File: src/rtl/uart_pkg.sv
// Shared types and constants for the UART transmit scheduler.
// Optional feature macro: UART_PARITY_EN (adds the PARITY state and even-parity helper).
package uart_pkg;

  localparam int UART_DATA_BITS       = 8;
  localparam int CLKS_PER_BIT_DEFAULT = 638;

`ifdef UART_PARITY_EN
  typedef enum logic [2:0] {
    IDLE   = 3'd0,
    START  = 3'd1,
    DATA   = 3'd2,
    PARITY = 3'd3,
    STOP   = 3'd4
  } tx_state_e;

  function automatic logic even_parity(input logic [UART_DATA_BITS-1:0] d);
    return ^d;
  endfunction
`else
  typedef enum logic [1:0] {
    IDLE  = 2'd0,
    START = 2'd1,
    DATA  = 2'd2,
    STOP  = 2'd3
  } tx_state_e;
`endif

endpackage

File: src/rtl/uart_tx_sched_if.sv
// Two-requester valid/ready byte interface into the UART transmit scheduler.
// Requesters drive valid/data through master; the scheduler answers ready through slave.
interface uart_tx_sched_if;
  import uart_pkg::*;

  logic                      req0_valid;
  logic [UART_DATA_BITS-1:0] req0_data;
  logic                      req0_ready;
  logic                      req1_valid;
  logic [UART_DATA_BITS-1:0] req1_data;
  logic                      req1_ready;

  modport master (
    output req0_valid, req0_data, req1_valid, req1_data,
    input  req0_ready, req1_ready
  );

  modport slave (
    input  req0_valid, req0_data, req1_valid, req1_data,
    output req0_ready, req1_ready
  );

endinterface

File: src/rtl/uart_baud_cnt.sv
// Bit-time counter: counts 0..CLKS_PER_BIT-1 while enabled, restarts on clear,
// and pulses tc_o on the last count of each bit.
module uart_baud_cnt
  import uart_pkg::*;
#(
  parameter int CLKS_PER_BIT = CLKS_PER_BIT_DEFAULT
) (
  input  logic clk,
  input  logic reset,
  input  logic clear_i,
  input  logic enable_i,
  output logic tc_o
);

  localparam int            CW   = (CLKS_PER_BIT > 1) ? $clog2(CLKS_PER_BIT) : 1;
  localparam logic [CW-1:0] LAST = CW'(CLKS_PER_BIT - 1);

  logic [CW-1:0] cnt_q, cnt_d;

  assign tc_o = enable_i && (cnt_q == LAST);

  always_comb begin
    cnt_d = cnt_q;
    if (clear_i) begin
      cnt_d = '0;
    end else if (enable_i) begin
      cnt_d = tc_o ? '0 : cnt_q + CW'(1);
    end
  end

  always_ff @(posedge clk or posedge reset) begin
    if (reset) begin
      cnt_q <= '0;
    end else begin
      cnt_q <= cnt_d;
    end
  end

endmodule

File: src/rtl/uart_tx_sched.sv
// Round-robin scheduler feeding two byte requesters into one 8N1 UART transmitter.
// Define UART_PARITY_EN to insert an even-parity bit between DATA and STOP (8E1).
module uart_tx_sched
  import uart_pkg::*;
#(
  parameter int CLKS_PER_BIT = CLKS_PER_BIT_DEFAULT
) (
  input  logic            clk,
  input  logic            reset,
  uart_tx_sched_if.slave  req_if,
  output logic            txd,
  output logic            busy,
  output logic            grant_id
);

  localparam logic [2:0] LAST_BIT = 3'(UART_DATA_BITS - 1);

  tx_state_e                 state_q, state_d;
  logic [UART_DATA_BITS-1:0] shift_q, shift_d;
  logic [2:0]                bit_idx_q, bit_idx_d;
  logic                      grant_q, grant_d;
  logic                      rr_last_q, rr_last_d;
  logic                      txd_q, txd_d;
  logic                      busy_q, busy_d;
  logic                      tc;
  logic                      sel;
  logic                      accept;
`ifdef UART_PARITY_EN
  logic                      parity_q, parity_d;
`endif

  // With both pending, the requester not served last wins; otherwise the lone one.
  assign sel    = (req_if.req0_valid && req_if.req1_valid) ? ~rr_last_q : req_if.req1_valid;
  assign accept = (state_q == IDLE) && (req_if.req0_valid || req_if.req1_valid);

  assign req_if.req0_ready = accept && !sel;
  assign req_if.req1_ready = accept && sel;

  uart_baud_cnt #(
    .CLKS_PER_BIT(CLKS_PER_BIT)
  ) u_baud (
    .clk      (clk),
    .reset    (reset),
    .clear_i  (state_d != state_q),
    .enable_i (state_q != IDLE),
    .tc_o     (tc)
  );

  always_ff @(posedge clk or posedge reset) begin
    if (reset) begin
      state_q   <= IDLE;
      shift_q   <= '0;
      bit_idx_q <= '0;
      grant_q   <= 1'b0;
      rr_last_q <= 1'b1;
      txd_q     <= 1'b1;
      busy_q    <= 1'b0;
    end else begin
      state_q   <= state_d;
      shift_q   <= shift_d;
      bit_idx_q <= bit_idx_d;
      grant_q   <= grant_d;
      rr_last_q <= rr_last_d;
      txd_q     <= txd_d;
      busy_q    <= busy_d;
    end
  end

  always_comb begin
    state_d = state_q;
    case (state_q)
      IDLE:    if (accept) state_d = START;
      START:   if (tc) state_d = DATA;
`ifdef UART_PARITY_EN
      DATA:    if (tc && (bit_idx_q == LAST_BIT)) state_d = PARITY;
      PARITY:  if (tc) state_d = STOP;
`else
      DATA:    if (tc && (bit_idx_q == LAST_BIT)) state_d = STOP;
`endif
      STOP:    if (tc) state_d = IDLE;
      default: state_d = IDLE;
    endcase
  end

  // txd/busy are computed from the next state so the registered line changes
  // on the same edge as the state it belongs to.
  always_comb begin
    shift_d   = shift_q;
    bit_idx_d = bit_idx_q;
    grant_d   = grant_q;
    rr_last_d = rr_last_q;
    txd_d     = 1'b1;
    if (accept) begin
      shift_d   = sel ? req_if.req1_data : req_if.req0_data;
      bit_idx_d = '0;
      grant_d   = sel;
      rr_last_d = sel;
    end else if ((state_q == DATA) && tc) begin
      shift_d   = shift_q >> 1;
      bit_idx_d = bit_idx_q + 3'd1;
    end
    case (state_d)
      START:   txd_d = 1'b0;
      DATA:    txd_d = shift_d[0];
`ifdef UART_PARITY_EN
      PARITY:  txd_d = parity_q;
`endif
      default: txd_d = 1'b1;
    endcase
    busy_d = (state_d != IDLE);
  end

`ifdef UART_PARITY_EN
  assign parity_d = accept ? even_parity(shift_d) : parity_q;

  always_ff @(posedge clk or posedge reset) begin
    if (reset) begin
      parity_q <= 1'b0;
    end else begin
      parity_q <= parity_d;
    end
  end
`endif

  assign txd      = txd_q;
  assign busy     = busy_q;
  assign grant_id = grant_q;

endmodule
File: src/flat_wrapper.sv
// flat-port wrapper written by rule: the top's interface ports become plain ports
module uart_tx_sched_flat import uart_pkg::*;
#(
  parameter int CLKS_PER_BIT = CLKS_PER_BIT_DEFAULT
)
  (clk, reset, txd, busy, grant_id, req_if_req0_valid, req_if_req0_data, req_if_req1_valid, req_if_req1_data, req_if_req0_ready, req_if_req1_ready);
  uart_tx_sched_if req_if_i ();
  input  logic clk;
  input  logic reset;
  output logic txd;
  output logic busy;
  output logic grant_id;
  input wire logic [$bits(req_if_i.req0_valid)-1:0] req_if_req0_valid;
  input wire logic [$bits(req_if_i.req0_data)-1:0] req_if_req0_data;
  input wire logic [$bits(req_if_i.req1_valid)-1:0] req_if_req1_valid;
  input wire logic [$bits(req_if_i.req1_data)-1:0] req_if_req1_data;
  output wire logic [$bits(req_if_i.req0_ready)-1:0] req_if_req0_ready;
  output wire logic [$bits(req_if_i.req1_ready)-1:0] req_if_req1_ready;
  assign req_if_i.req0_valid = req_if_req0_valid;
  assign req_if_i.req0_data = req_if_req0_data;
  assign req_if_i.req1_valid = req_if_req1_valid;
  assign req_if_i.req1_data = req_if_req1_data;
  assign req_if_req0_ready = req_if_i.req0_ready;
  assign req_if_req1_ready = req_if_i.req1_ready;
  uart_tx_sched #(.CLKS_PER_BIT(CLKS_PER_BIT)) u_core (.clk(clk), .reset(reset), .req_if(req_if_i), .txd(txd), .busy(busy), .grant_id(grant_id));
endmodule
File: config.mk
export PLATFORM = asap7
export DESIGN_NAME = uart_tx_sched_flat
export DESIGN_NICKNAME = d
export VERILOG_FILES = /design/src/rtl/uart_pkg.sv /design/src/rtl/uart_tx_sched_if.sv /design/src/rtl/uart_baud_cnt.sv /design/src/rtl/uart_tx_sched.sv /design/src/flat_wrapper.sv
export SDC_FILE = /design/constraint.sdc
export NUM_CORES = 1
export LEC_CHECK = 0
export ABC_AREA = 1
export BUFFER_PORTS_ARGS = -buffer_cell BUFx2_ASAP7_75t_R
export CAP_MARGIN = 20
export CORE_UTILIZATION = 51
export CORNER = TC
export CTS_CLUSTER_DIAMETER = 30
export CTS_CLUSTER_SIZE = 20
export DETAILED_ROUTE_END_ITERATION = 7
export GPL_TIMING_DRIVEN = 0
export PLACE_DENSITY = 0.82
export SYNTH_ARGS = -nofsm -noshare
export SYNTH_HDL_FRONTEND = slang
export SYNTH_SLANG_ARGS = --single-unit
File: constraint.sdc
# times in ps, capacitances in fF
create_clock -name clk -period 780 [get_ports clk]
set_clock_uncertainty 15 [all_clocks]
set_input_delay 195 -clock clk [delete_from_list [all_inputs] [get_ports clk]]
set_output_delay 195 -clock clk [all_outputs]
set_load 0.5 [all_outputs]
==> run summary, run 1 <==
Outcome -> finished clean
Initial DRC count -> 15
Area fraction of the dominant cell type after synthesis -> 43.47%
Number of setup buffers added after CTS -> 0
Endpoint type of the worst setup path -> output pin
Hold-fix buffer count after cts -> 0
Detailed placement HPWL -> 297.1 um
Worst hold path class -> register to register
Vias per cell -> 5.702
Worst-case vdd ir drop -> 1.217 mV
Global Route Usage Sum -> 6.376%
Die Span X -> 8.794 um
Share of cells above drive strength 1 -> 30.80%
First-pass GRT wire length -> 623 um
Prevailing post-synth register cell -> DFFASRHQNx1_ASAP7_75t_R
CTS tree -> built
Worst Reg2Reg Path Length in Cells -> 7
Number of library cell types mapped by synthesis -> 27
Y dimension of the die -> 8.794 um
Area of placed instances -> 27.83 um^2
Summed instance area of the synthesized netlist -> 23.55 um^2
RD Place Congestion -> 0.4975
Later-pin clock latency in the skew report -> 51 ps
Most repeated cell in the gate-level netlist after synthesis -> DFFASRHQNx1_ASAP7_75t_R
Transition time at the pin with the least slew margin -> 235.4 ps
Antenna diode count -> 0
Post-synthesis cell count -> 170
Drt wl/cell -> 1.371 um
IO Count -> 25
Number of clock buffers inserted by TritonCTS -> 3
Max-slew violation count -> 0
Die Footprint -> 77.33 um^2
Row Count -> 24
Minimum setup slack after placement -> 249.4 ps
Number of iterations in the first detailed-routing pass -> 3
Yosys synthesis warning count -> 1
Share of synthesized flip-flops with an asynchronous set or reset -> 100.0%
Area overhead of the layout relative to synthesis -> 19.44%
Routed vias -> 1,551
Area of the core -> 43.74 um^2
Period minus WS final -> 531.6 ps
Number of sinks handled by clock tree synthesis -> 27
Post-route fraction of the period consumed by the critical path -> 68.16%
Leading cell types by count after synthesis -> 27 x DFFASRHQNx1_ASAP7_75t_R, 25 x INVx1_ASAP7_75t_R, 19 x AND3x1_ASAP7_75t_R
Number of violations of the max-capacitance limit -> 0
Cell depth of the worst hold path -> 1
Largest fanout on the critical path -> 10
Fraction of the yosys area taken by sequential cells -> 43.47%
Number of register bits inferred by synthesis -> 27
Unrepaired setup endpoints after global routing -> false
Aggregate routed wire length -> 373 um
Critical path arrival -> 322 ps
Leakage component of the power -> 19.58 nW
Worst hold slack -> 43.36 ps
Gates resized, CTS repair -> 0
Pin count of the biggest net entering global routing -> 28
Class of the most critical setup path -> input pin to output pin
Setup TNS -> 0 ps
Max Fclk -> 1881 MHz
Final setup slack of the worst path -> 248.4 ps
Req. time, crit path -> 570 ps
Number of nets at the end of the flow -> 245
Startpoint kind of the worst setup timing path -> input pin
Post-Synthesis Mean Instance Area -> 0.1385 um^2
Number of input and output port buffers inserted -> 24
Maximum level of the CTS H-tree -> 1
Longest Clk Path Bufs -> 2
Top post-synthesis cells by area -> DFFASRHQNx1_ASAP7_75t_R 43%, AND3x1_ASAP7_75t_R 7.1%, NAND2x1_ASAP7_75t_R 6.3%
DRC violations left -> 0
Count of endpoints failing setup in the final report -> 0
Number of global-route vias before repair -> 1,441
CTS root buffer -> BUFx2_ASAP7_75t_R
Final instance area -> 28.12 um^2
Normalized max-slew margin -> 26.44%
Initial cell density of the core -> 53.83%
Clock transition time at the flip-flop clock pins of the worst setup and hold paths -> 42 ps
Total global routing overflow -> 0
P per Cell Area -> 6904 nW/um^2
Final hold violation count -> 0
ANT nets after route -> 0
Cell taking the most area after synthesis -> DFFASRHQNx1_ASAP7_75t_R
==> worst paths after layout <==
path | startpoint | end | slack, ps
worst max register to register | u_core.state_q[0]$_DFF_PP0_ | u_core.shift_q[3]$_DFFE_PP0P_ | 460
worst min register to register | u_core.shift_q[3]$_DFFE_PP0P_ | u_core.shift_q[3]$_DFFE_PP0P_ | 43
max in group asynchronous | reset | u_core.rr_last_q$_DFFE_PP1P_ | 476
min in group asynchronous | reset | u_core.grant_id$_DFFE_PP0P_ | 180
worst min-delay path | u_core.shift_q[3]$_DFFE_PP0P_ | u_core.shift_q[3]$_DFFE_PP0P_ | 43
worst max-delay path | req_if_req1_valid | req_if_req1_ready | 248
==> stage by stage <==
stage	instances	power, mW	utilization (%)
CTS	272	0.1949	64.30
global route	272	0.2020	64.30
global placement	268	0.1773	63.63
finish	272	0.1942	64.30
detailed placement	268	0.1788	63.63
floorplan	196	0.1664	-
==> layer usage <==
| layer | vias to the layer above | GRT usage [%] | wire (um) |
|---|---|---|---|
| M7 | - | 0 | 0 |
| M6 | 0 | 0 | 0 |
| M5 | 0 | 3.423 | 27 |
| M4 | 24 | 1.823 | 29 |
| M3 | 72 | 12.00 | 175 |
| M2 | 837 | 14.13 | 141 |
| M1 | 618 | - | - |
==> registers in the layout (all words and copies together) (netlist names) <==
register,count
u_core.u_baud.cnt_q,10
u_core.shift_q,8
u_core.bit_idx_q,3
u_core.state_q,2
u_core.busy,1
u_core.grant_id,1
u_core.rr_last_q,1
u_core.txd,1
==> final cells by class <==
class | instances | area, um^2
well taps | 48 | 1.400
flip-flops and latches | 27 | 10.24
plain buffers | 4 | 0.3645
fillers | 249 | 15.62
multi-input cells | 107 | 11.43
tie cells | 27 | 1.181
clock buffers | 4 | 0.2916
inverters | 31 | 1.473
repair buffers | 24 | 1.750
==> power breakdown <==
group,internal [mW],total (mW),switching (mW)
sequential,0.0637,0.0804,0.0168
clock,0.00526,0.0168,0.0115
combinational,0.0458,0.0969,0.0511
total,0.115,0.194,0.0795
==> critical path, stage by stage <==
cell and delay (ps):
BUFx2_ASAP7_75t_R 13, INVx1_ASAP7_75t_R 9, AO21x1_ASAP7_75t_R 27, NOR2x1_ASAP7_75t_R 17
BUFx2_ASAP7_75t_R 33, BUFx2_ASAP7_75t_R 24
==> cells in the final DEF, fill, tap and decap left out, types with 10 or more instances in the layout <==
cell	Yosys	final
AND3x1_ASAP7_75t_R	19	19
DFFASRHQNx1_ASAP7_75t_R	27	27
AND2x2_ASAP7_75t_R	10	10
BUFx2_ASAP7_75t_R	3	31
INVx1_ASAP7_75t_R	25	25
NOR2x1_ASAP7_75t_R	10	10
TIEHIx1_ASAP7_75t_R	1	27
NAND2x1_ASAP7_75t_R	17	17
==> kinds of logic (layout without fill, tap and decap cells) <==
logic type,after synthesis,in the layout,share of synthesized area [%]
compound gates,28,28,14.37
xor+xnor,3,3,2.043
buf+inv,35,63,7.802
flops,27,27,43.47
other cells,1,27,0.1858
simple gates,76,76,32.14
Note: power is estimated with default switching activity, not from simulation.
==> inputs of run 2 (changes only) <==
--- a/config.mk
+++ b/config.mk
@@ -14,7 +14,7 @@
 export CTS_CLUSTER_SIZE = 20
 export DETAILED_ROUTE_END_ITERATION = 7
 export GPL_TIMING_DRIVEN = 0
-export PLACE_DENSITY = 0.82
+export PLACE_DENSITY = 0.85
 export SYNTH_ARGS = -nofsm -noshare
 export SYNTH_HDL_FRONTEND = slang
 export SYNTH_SLANG_ARGS = --single-unit
==> constraint.sdc (replaced) <==
# times in ps, capacitances in fF
create_clock -name clk -period 470 [get_ports clk]
set_clock_uncertainty 15 [all_clocks]
set_input_delay 117.5 -clock clk [delete_from_list [all_inputs] [get_ports clk]]
set_output_delay 117.5 -clock clk [all_outputs]
set_load 0.5 [all_outputs]
==> run summary, run 2 (synthesized netlist as in run 1, its figures left out) <==
Outcome -> finished clean
Req. time, crit path -> 338 ps
DRC violations left -> 0
Worst path slowest cell -> DFFASRHQNx1_ASAP7_75t_R
Crit path largest cell delay -> 97 ps
Y dimension of the die -> 8.794 um
Commonest cells after routing, fill and taps aside -> 31 x BUFx2_ASAP7_75t_R, 27 x DFFASRHQNx1_ASAP7_75t_R, 27 x TIEHIx1_ASAP7_75t_R
Flip-flop count of the largest register, all copies and words added -> 10
Number of violations of the max-capacitance limit -> 0
Fraction of power consumed by sequential logic -> 41.3%
Sw Share -> 40.92%
Number of nets at the end of the flow -> 245
Share of total power in combinational logic -> 49.9%
CTS tree -> built
Startpoint kind of the worst setup timing path -> register
Number of clock buffers inserted by TritonCTS -> 3
Worst hold path class -> register to register
Routed vias -> 1,559
Power spent charging and discharging nets -> 0.1319 mW
Leakage component of the power -> 19.58 nW
Final hold violation count -> 0
Cell internal pwr -> 0.1903 mW
P per Cell Area -> 11,460 nW/um^2
Endpoint type of the worst setup path -> output pin
Clock transition time at the flip-flop clock pins of the worst setup and hold paths -> 44 ps
Minimum setup slack after placement -> 94.45 ps
Number of standard cells in the layout, taps in and fillers out -> 272
Normalized max-slew margin -> 27.60%
Area overhead of the layout relative to synthesis -> 19.44%
Total chip power -> 0.3222 mW
CTS root buffer -> BUFx2_ASAP7_75t_R
Total global routing overflow -> 0
Max-slew violation count -> 0
Most common cell after layout, fill and taps aside -> BUFx2_ASAP7_75t_R
Layout Utilization -> 64.30%
Number of iterations in the first detailed-routing pass -> 2
Worst-case vdd ir drop -> 1.785 mV
Clock power share -> 8.8%
Largest register by flop count -> u_core.u_baud.cnt_q
Period minus WS final -> 399.4 ps
Global Route Usage Sum -> 6.329%
Hold-fix buffer count after cts -> 0
Instance count after placement with tap cells included -> 268
Setup TNS -> 0 ps
IO Count -> 25
Drt wl/cell -> 1.368 um
First-pass GRT wire length -> 634 um
Most Used Layer, Global Route -> M2
Initial DRC count -> 21
Class of the most critical setup path -> register to output pin
Detailed placement HPWL -> 295.6 um
RD Place Congestion -> 0.5029
Die Span X -> 8.794 um
Maximum level of the CTS H-tree -> 1
Die Footprint -> 77.33 um^2
CP cell instances -> NAND2x2 -> AO21x2 -> NOR2x2 -> BUFx2
Number of sinks handled by clock tree synthesis -> 27
Later-pin clock latency in the skew report -> 51 ps
Count of endpoints failing setup in the final report -> 0
Gates resized, CTS repair -> 0
FF-to-FF setup slack -> 149 ps
Transition time at the pin with the least slew margin -> 231.7 ps
Largest fanout on the critical path -> 9
M3 Usage GRT -> 12.53%
Critical path arrival -> 267 ps
ANT nets after route -> 0
Share of cells above drive strength 1 -> 30.80%
Longest Clk Path Bufs -> 2
Max Fclk -> 2504 MHz
Number of input and output port buffers inserted -> 24
Routing usage on M4 -> 1.930%
Post-route fraction of the period consumed by the critical path -> 84.98%
Number of setup buffers added after CTS -> 0
Global routing M2 resource utilization -> 13.94%
Number of global-route vias before repair -> 1,504
Biggest registers after layout -> u_core.u_baud.cnt_q (10), u_core.shift_q (8), u_core.bit_idx_q (3)
Initial cell density of the core -> 53.83%
Row Count -> 24
Pin count of the biggest net entering global routing -> 28
Final setup slack of the worst path -> 70.59 ps
Aggregate routed wire length -> 372 um
Antenna diode count -> 0
Vias per cell -> 5.732
Unrepaired setup endpoints after global routing -> false
Area of the core -> 43.74 um^2
-- run 2: power by group through the flow --
stage	registers [mW]	clock network [mW]	logic [mW]
2_1_floorplan	0.133	0	0.143
3_3_place_gp	0.135	0	0.159
3_5_place_dp	0.136	0	0.161
4_1_cts	0.133	0.0288	0.161
5_1_grt	0.135	0.0303	0.169
6_report	0.133	0.0284	0.161
-- run 2: stage by stage --
stage	area [um^2]	hold slack [ps]
finish	28.12	43.74
global route	28.12	45.52
CTS	28.12	43.94
detailed placement	27.83	45.56
global placement	27.83	45.83
floorplan	24.68	43.50
-- run 2: final cells by class --
type	count	area (um^2)
inverter	31	1.473
buffer	4	0.3645
fill	238	15.62
timing repair buffer	24	1.750
sequential	27	10.24
tie	27	1.181
multi-input combinational	107	11.43
clock buffer	4	0.2916
tap	48	1.400
-- run 2: routing by layer --
| layer | up-vias | wire [um] |
|---|---|---|
| M1 | 618 | - |
| M2 | 841 | 141 |
| M3 | 76 | 178 |
| M4 | 24 | 28 |
| M5 | 0 | 22 |
| M6 | 0 | 0 |
| M7 | - | 0 |
-- run 2: critical path, delay by kind of cell, from the launching register on --
family | cells | cell delay (ps)
simple gates | 2 | 57
flops | 1 | 97
compound gates | 1 | 35
buf+inv | 1 | 26
-- run 2: path summary, 6_finish.rpt --
kind	start	to	cells past startpoint
max	u_core.state_q[0]$_DFF_PP0_	req_if_req0_ready	4
min	u_core.shift_q[3]$_DFFE_PP0P_	u_core.shift_q[3]$_DFFE_PP0P_	1
max reg2reg	u_core.state_q[0]$_DFF_PP0_	u_core.shift_q[3]$_DFFE_PP0P_	7
min reg2reg	u_core.shift_q[3]$_DFFE_PP0P_	u_core.shift_q[3]$_DFFE_PP0P_	1
max in group asynchronous	reset	u_core.rr_last_q$_DFFE_PP1P_	2
min in group asynchronous	reset	u_core.u_baud.cnt_q[6]$_DFFE_PP0P_	2
